<file path="src/rtl/readout_discriminator.sv">
// readout_discriminator
//
// Integrates I/Q ADC samples for a set of qubit readout lanes, then decides
// per lane whether the integrated energy |sum I| + |sum Q| strictly exceeds
// a threshold.
//
// Handshakes (both use valid/ready semantics): a transfer happens on a
// rising clock edge where the producer's valid and the consumer's ready are
// both 1. The producer holds its payload stable until the transfer. Here
// meas_start/meas_ready carry the request (meas_mask, meas_len, threshold),
// and result_valid/result_ready carry the decision vector.
//
// Ports
//   clk          rising-edge clock
//   rst          synchronous active-high reset
//   meas_start   request valid
//   meas_ready   request ready (1 exactly in IDLE)
//   meas_mask    lanes to measure, latched on accept
//   meas_len     valid samples to integrate, 0 means 256, latched on accept
//   threshold    unsigned energy threshold, latched on accept
//   adc_valid    adc_i/adc_q carry a sample this cycle
//   adc_i, adc_q packed signed samples, lane k at [k*SAMPLE_BITS +: SAMPLE_BITS]
//   result       per-lane decision, held until the next DISCRIMINATE
//   result_valid result valid (1 throughout REPORT)
//   result_ready consumer accepts result
//   fsm_state    current FSM state, for observation only
module readout_discriminator #(
    parameter int  NUM_QUBITS  = 8,
    parameter int  SAMPLE_BITS = 16,
    localparam int ACC_BITS    = SAMPLE_BITS + 9,
    localparam int THR_BITS    = ACC_BITS + 1
) (
    input  logic                              clk,
    input  logic                              rst,
    input  logic                              meas_start,
    output logic                              meas_ready,
    input  logic [NUM_QUBITS-1:0]             meas_mask,
    input  logic [7:0]                        meas_len,
    input  logic [THR_BITS-1:0]               threshold,
    input  logic                              adc_valid,
    input  logic [NUM_QUBITS*SAMPLE_BITS-1:0] adc_i,
    input  logic [NUM_QUBITS*SAMPLE_BITS-1:0] adc_q,
    output logic [NUM_QUBITS-1:0]             result,
    output logic                              result_valid,
    input  logic                              result_ready,
    output logic [1:0]                        fsm_state
);

    typedef enum logic [1:0] {
        IDLE         = 2'd0,
        INTEGRATE    = 2'd1,
        DISCRIMINATE = 2'd2,
        REPORT       = 2'd3
    } state_t;

    state_t state;
    state_t state_next;

    logic [NUM_QUBITS-1:0] mask_q;
    logic [7:0]            len_q;
    logic [THR_BITS-1:0]   thr_q;
    logic [8:0]            count;
    logic [8:0]            target;
    logic                  accept;
    logic                  last_sample;

    // Accumulators are kept as plain two's-complement vectors; 256 samples of
    // a full-scale SAMPLE_BITS value need at most SAMPLE_BITS+9 bits.
    logic [ACC_BITS-1:0]   acc_i   [NUM_QUBITS];
    logic [ACC_BITS-1:0]   acc_q   [NUM_QUBITS];
    logic [ACC_BITS-1:0]   inc_i   [NUM_QUBITS];
    logic [ACC_BITS-1:0]   inc_q   [NUM_QUBITS];
    logic [NUM_QUBITS-1:0] decision;

    assign fsm_state   = state;
    assign accept      = meas_start & meas_ready;
    assign target      = (len_q == 8'd0) ? 9'd256 : {1'b0, len_q};
    // count never exceeds 255 before the final sample, so count+1 fits 9 bits.
    assign last_sample = ((count + 9'd1) == target);

    // ------------------------------------------------------------------
    // FSM
    // ------------------------------------------------------------------
    always_ff @(posedge clk) begin
        if (rst) begin
            state <= IDLE;
        end else begin
            state <= state_next;
        end
    end

    always_comb begin
        state_next   = state;
        meas_ready   = 1'b0;
        result_valid = 1'b0;
        case (state)
            IDLE: begin
                meas_ready = 1'b1;
                if (meas_start) begin
                    state_next = INTEGRATE;
                end
            end
            INTEGRATE: begin
                if (adc_valid && last_sample) begin
                    state_next = DISCRIMINATE;
                end
            end
            DISCRIMINATE: begin
                state_next = REPORT;
            end
            REPORT: begin
                result_valid = 1'b1;
                if (result_ready) begin
                    state_next = IDLE;
                end
            end
            default: begin
                state_next = IDLE;
            end
        endcase
    end

    // ------------------------------------------------------------------
    // Per-lane sign extension and energy / decision
    // ------------------------------------------------------------------
    for (genvar k = 0; k < NUM_QUBITS; k++) begin : g_lane
        logic [SAMPLE_BITS-1:0] s_i;
        logic [SAMPLE_BITS-1:0] s_q;
        logic [THR_BITS-1:0]    ext_i;
        logic [THR_BITS-1:0]    ext_q;
        logic [THR_BITS-1:0]    mag_i;
        logic [THR_BITS-1:0]    mag_q;
        logic [THR_BITS-1:0]    energy;

        assign s_i      = adc_i[k*SAMPLE_BITS +: SAMPLE_BITS];
        assign s_q      = adc_q[k*SAMPLE_BITS +: SAMPLE_BITS];
        assign inc_i[k] = {{(ACC_BITS-SAMPLE_BITS){s_i[SAMPLE_BITS-1]}}, s_i};
        assign inc_q[k] = {{(ACC_BITS-SAMPLE_BITS){s_q[SAMPLE_BITS-1]}}, s_q};

        // Widen by one bit before negating so the most negative accumulator
        // value has a representable magnitude; the sum of two magnitudes is
        // at most 2^ACC_BITS, which still fits in THR_BITS.
        assign ext_i  = {acc_i[k][ACC_BITS-1], acc_i[k]};
        assign ext_q  = {acc_q[k][ACC_BITS-1], acc_q[k]};
        assign mag_i  = ext_i[THR_BITS-1] ? (~ext_i + THR_BITS'(1)) : ext_i;
        assign mag_q  = ext_q[THR_BITS-1] ? (~ext_q + THR_BITS'(1)) : ext_q;
        assign energy = mag_i + mag_q;

        assign decision[k] = mask_q[k] & (energy > thr_q);
    end

    // ------------------------------------------------------------------
    // Datapath registers
    // ------------------------------------------------------------------
    always_ff @(posedge clk) begin
        if (rst) begin
            mask_q <= '0;
            len_q  <= '0;
            thr_q  <= '0;
            count  <= '0;
            result <= '0;
            for (int k = 0; k < NUM_QUBITS; k++) begin
                acc_i[k] <= '0;
                acc_q[k] <= '0;
            end
        end else begin
            if (accept) begin
                mask_q <= meas_mask;
                len_q  <= meas_len;
                thr_q  <= threshold;
                count  <= '0;
                for (int k = 0; k < NUM_QUBITS; k++) begin
                    acc_i[k] <= '0;
                    acc_q[k] <= '0;
                end
            end else if (state == INTEGRATE && adc_valid) begin
                count <= count + 9'd1;
                for (int k = 0; k < NUM_QUBITS; k++) begin
                    if (mask_q[k]) begin
                        acc_i[k] <= acc_i[k] + inc_i[k];
                        acc_q[k] <= acc_q[k] + inc_q[k];
                    end
                end
            end

            // result only changes here, so it stays stable through REPORT
            // and keeps its value after the handshake.
            if (state == DISCRIMINATE) begin
                result <= decision;
            end
        end
    end

endmodule

</file>
<file path="config.mk">
export PLATFORM = ihp-sg13g2
export DESIGN_NAME = readout_discriminator
export DESIGN_NICKNAME = d
export VERILOG_FILES = /design/src/rtl/readout_discriminator.sv
export SDC_FILE = /design/constraint.sdc
export NUM_CORES = 2
export LEC_CHECK = 0
export CAP_MARGIN = 10
export CORE_MARGIN = 20
export CORE_UTILIZATION = 60
export CTS_CLUSTER_SIZE = 5
export DETAILED_ROUTE_END_ITERATION = 16
export DONT_BUFFER_PORTS = 1
export PLACE_DENSITY = 0.86
export SLEW_MARGIN = 20
export SYNTH_ARGS = -nofsm -noshare
export SYNTH_HDL_FRONTEND = slang
export SYNTH_SLANG_ARGS = --single-unit
</file>
<file path="constraint.sdc">
create_clock -name clk -period 6.2 [get_ports clk]
set_clock_uncertainty 0.2 [all_clocks]
set_input_delay 0 -clock clk [delete_from_list [all_inputs] [get_ports clk]]
set_output_delay 0 -clock clk [all_outputs]
set_load 0.03 [all_outputs]
</file>
# Word level (Yosys, flattened, before mapping)
# Memories as Yosys holds them, arrays and structs flattened.
# Index checks and enable logic that the tools add are counted.
dict set report op_classes {
  muxes 100
  addsub 41
  bitwise 57
  magnitude_cmp 8
  reduce_logical 6
  eq_ne 7
}
# cell n
set op_table {}
lappend op_table {{two-way mux 25 bit} 32}
lappend op_table {{adder 26 x 1 -> 26 bit (second input constant)} 16}
lappend op_table {{two-way mux 26 bit} 16}
lappend op_table {{inverter 26 bit} 16}
lappend op_table {{adder 25 bit} 16}
lappend op_table {{adder 26 bit} 8}
lappend op_table {{greater-than comparator 26 bit} 8}
lappend op_table {{two-way mux 1 bit} 47}
lappend op_table {{bitwise OR 1 bit} 32}
lappend op_table {{adder 9 x 1 -> 9 bit (second input constant)} 1}
lappend op_table {{AND 1 bit} 9}
lappend op_table {{equality test 9 bit} 1}
lappend op_table {{two-way mux 9 bit} 1}
lappend op_table {{logical NOT 8 bit} 1}
lappend op_table {{case mux 2 bit (4 select lines)} 1}
lappend op_table {{two-way mux 2 bit} 3}
lappend op_table {{!= test 2 bit (second input constant)} 3}
lappend op_table {{equality test 2 bit (second input constant)} 2}
lappend op_table {{AND reduction 3 bit} 1}
lappend op_table {{equality test 2 x 1 -> 1 bit (second input constant)} 1}
lappend op_table {{logical AND 1 bit} 2}
lappend op_table {{logical NOT 2 bit} 1}
lappend op_table {{OR reduction 2 bit} 1}
dict set report totals {
  register_bits 61
  inputBits 303
  elab_cells 227
  output_inout_bits 12
  ram_bits 400
  memories 2
}
# name depth word_bits read_ports rd_clocked_by_memory_dff wr line_no
set mem_list {}
lappend mem_list {acc_i 8 25 8 0 8 69} ;# logic [ACC_BITS-1:0] acc_i [NUM_QUBITS];
lappend mem_list {acc_q 8 25 8 0 8 70} ;# logic [ACC_BITS-1:0] acc_q [NUM_QUBITS];

# Depth between registers and ports, before layout
dict set report logic_depth {
  word_depth 8
  ltp_mapped 30
  depth_no_buf 19
}

# Least setup slack after synthesis
# OpenSTA, ideal clock, no wires.
dict set report synth_path {
  kind {register -> register}
  startpoint {memory acc_i[0][103] in the netlist's numbering}
  endpoint {register result[4]}
  path_stages_with_launch 29
  n_path_buf 10
  path_slack_ps 2621
  setup_time_ps 124
  arrival_ps 3256
  cell_sequence {dfrbpq_1 > buf_2 > or4_1 > buf_2 > or4_1 > buf_2 > o21ai_1 > xnor2_1 > xnor2_1 > buf_2 > or4_1 > buf_2 > or4_1 > buf_4 > a221oi_1 > buf_2 > a221oi_1 > buf_4 > or3_1 > and3_1 > buf_2 > o21ai_1 > buf_2 > mux2_1 > a21oi_1 > or3_1 > a22oi_1 > nor3_1 > o21ai_1}
}
# element line_no
set synth_lines {}
lappend synth_lines {{start, declared} 69}
lappend synth_lines {{end signal, assigned} 189} ;# result <= decision;
lappend synth_lines {{end, declared} 43} ;# output logic [NUM_QUBITS-1:0] result,

==> impl_metrics.py <==
metrics = {
    "placed_design": {
        "io_buffers": 0,
        "post-place-ws_ns": 1.955,
        "place_congestion": 0.5437,
        "dp_hpwl_mm": 213.0,
    },
    "cells_and_area": {
        "drive_above_1_share": 0.01462,
        "layout.nets": 10290,
        "area_growth_pct": 8.834,
        "final_core_util": 0.6636,
    },
    "drt": {
        "drtIter0Drc": 6725,
        "viasPerCell": 7.072,
        "vias": 70700,
        "wl_per_cell_microns": 28.92,
        "drcViolationCount": 0,
        "ant_nets": 0,
        "wl_mm": 289.1,
        "drtPass1Iterations": 5,
    },
    "synthesis": {
        "yosysMostFrequentCell": "buf_1",
        "synth_top_area_share": 0.2003,
        "yosysWarnings": 1,
        "ys_ff_latch": 461,
        "syn_area_sq_um": 112800,
        "synth_top_area_cell": "dfrbpq_1",
        "yosysUniqueCellTypes": 39,
        "ys_top_cells_by_area": "dfrbpq_1, xnor2_1, o21ai_1, buf_1, nand2_1",
        "synthTopCellsByCount": "buf_1, o21ai_1, nand2_1, nor2_1, xnor2_1",
        "yosysSeqAreaShare": 0.2003,
        "syn_area_per_cell_sq_um": 11.50,
        "syn_inst": 9802,
        "synthFlopType": "dfrbpq_1",
    },
    "global_routing": {
        "grt_antenna_before_repair": 12,
        "grtUsageTotal": 0.1597,
        "grt_overflow": 0,
        "first_global_vias": 63300,
        "grt_pass1_wl_mm": 436.9,
        "grt_max_degree": 17,
    },
    "floorplan": {
        "n_tap_cell": 0,
        "rows": 113,
        "die-height_microns": 473.5,
        "io_pins": 315,
        "die_area_sq_um": 224200,
        "core_area_sq_um": 184900,
        "die_w_microns": 473.5,
        "initial_core_util": 0.6098,
    },
    "pwr": {
        "p_leak_nw": 4715,
        "total_power_mw": 9.710,
        "pwr_density_cell_nw_per_um2": 79.11,
        "ir_drop_uv": 3844,
    },
    "clock_tree": {
        "cts_tree": "built",
        "clockBufferDepth": 3,
        "numCtsBuffers": 110,
        "cts_sinks": 461,
        "cts_root_buffer": "buf_16",
        "ctsResizeCount": 0,
        "cts_htree_levels": 4,
        "clk_pin_slew_ns": 0.02,
        "hold_buffers": 580,
        "insertion_delay_ns": 0.36,
        "postCtsSetupBuffers": 0,
    },
    "critical_path": {
        "reg2reg_slack_ns": 1.66,
        "r2r-end": "acc_q[0][19]",
        "cp_slowest_cell": "dlygate4sd3_1",
        "end_kind": "flop",
        "crit_fanout": 8,
        "path_buf_inv": 4,
        "crit_type": "flop to flop",
        "reg2reg_depth": 23,
        "crit_chain": "buf_1, a22oi_1, nor3_1, a21o_1, nand2_1, a21oi_1, a21o_1, nand2_1, dlygate4sd3_1, a21oi_1, a221oi_1, or4_1, a221oi_1, o21ai_1, o21ai_1, nand3_1, a21oi_1, buf_1, buf_1, nand3_1, a21oi_1, xnor2_1, nor2_1",
        "max_stage_delay_ns": 0.43,
        "r2r-start": "acc_q[0][1]",
        "critPathArrivalTime_ns": 4.57,
        "cp-start-kind": "flop",
        "cpMostUsedCell": "a21oi_1",
        "critical_path_required_ns": 6.23,
        "cp_top_family": "compound AO/OA/AOI/OAI gates",
    },
    "timing": {
        "setup_violations": 0,
        "fin_ws_ns": 1.661,
        "drv_fanout": 1,
        "worst_slew_margin_rel": 0.6615,
        "finalCriticalPeriod_ns": 4.539,
        "holdWs_ns": 0.08801,
        "fmax_ghz": 0.2203,
        "fin_setup_tns_ns": 0,
        "fin_crit_sh": 0.7321,
        "worstMarginPinSlew_ns": 0.8488,
        "drv_slew": 0,
        "hold_viol_final": 0,
        "rsz0062_at_grt": "no",
    },
    "outcome": {
        "status": "finished with violations",
        "violations": "fanout limit",
    },
    "flow_run": {
        "cap_viol_max_count": 0,
    },
    "worst_hold_path": {
        "hp-start": "adc_q[17]",
        "min_delay_path_depth": 4,
        "whs_endpoint": "acc_q[0][26]",
        "hp-class": "input pin to flop",
    },
}
[cell families (layout without fill, tap and decap cells)]
logic type / Yosys count / after routing / synth area share
AOI/OAI and AO/OA: 2375 / 2375 / 0.2133
xor gates and xnor gates: 1095 / 1095 / 0.1410
buffers and inverters: 1865 / 1590 / 0.1231
DFF: 461 / 461 / 0.2003
muxes: 70 / 70 / 0.01144
other: 1 / 471 / 0.00006436
and+or+nand+nor: 3935 / 3935 / 0.3109
[cell usage in the layout (no fill, tap or decap), types with 212 or more instances in the layout]
master,netlist,layout
nor2_1,805,805
tiehi,1,461
nand3_1,303,303
or2_1,236,236
inv_1,372,373
a21o_1,296,296
a22oi_1,212,212
xor2_1,307,307
xnor2_1,788,788
o21ai_1,1088,1088
buf_1,1214,519
dfrbpq_1,461,461
a21oi_1,586,586
dlygate4sd3_1,0,580
nand2_1,926,926
and2_1,277,277
nor3_1,413,413
[where the power goes]
group / total [mW] / internal, mW / switching (mW)
combinational: 1.67 / 0.697 / 0.976
clock: 3.87 / 2.65 / 1.21
sequential: 4.17 / 4.10 / 0.0656
total: 9.71 / 7.45 / 2.26
[per-stage QoR]
| step | instance area (sq um) | cells |
|---|---|---|
| after floorplan | 116100 | 10260 |
| after global placement | 108000 | 9289 |
| after detailed placement | 108000 | 9289 |
| after CTS | 122700 | 9984 |
| after global routing | 122700 | 9997 |
| final | 122700 | 9997 |
[flip-flops by register name, summed over array words and instances (netlist names)]
signal / cells
mask_q: 8
result: 8
fsm_state: 2
acc_i: 200
len_q: 8
thr_q: 26
count: 9
acc_q: 200
[worst max path at each step]
| stage | startpoint | endpoint | slack, ns | cells after the start |
|---|---|---|---|---|
| 2_1_floorplan | acc_i[0][103] | result[4] | 2.62 | 28 |
| 3_3_place_gp | acc_i[0][76] | result[3] | 2.12 | 20 |
| 3_5_place_dp | acc_i[0][153] | result[6] | 1.96 | 19 |
| 4_1_cts | acc_i[0][153] | result[6] | 1.91 | 19 |
| 5_1_grt | acc_i[0][153] | result[6] | 1.45 | 19 |
| 6_report | acc_q[0][1] | acc_q[0][19] | 1.66 | 23 |
[worst min-delay path, cell delays in order]
cell           delay [ns]
dlygate4sd3_1        0.38
xnor2_1              0.09
xnor2_1              0.08
o21ai_1              0.05
[routing by layer]
metal	up-vias	wire, microns	global-route usage
Metal1	33090	-	-
Metal2	32250	133400	0.4011
Metal3	5203	117200	0.2316
Metal4	164	36950	0.02415
Metal5	-	1596	0.0005289
[area by class of cell]
class / instances / area, sq um
tie cells: 461 / 3346
repair buffers: 1100 / 13250
clock inverters: 1 / 5.443
fillers: 9123 / 62200
multi-input cells: 7475 / 76300
flip-flops and latches: 461 / 22580
inverters: 375 / 2047
diodes: 10 / 54.43
clock buffers: 114 / 5149
(Power assumes the default switching activity.)
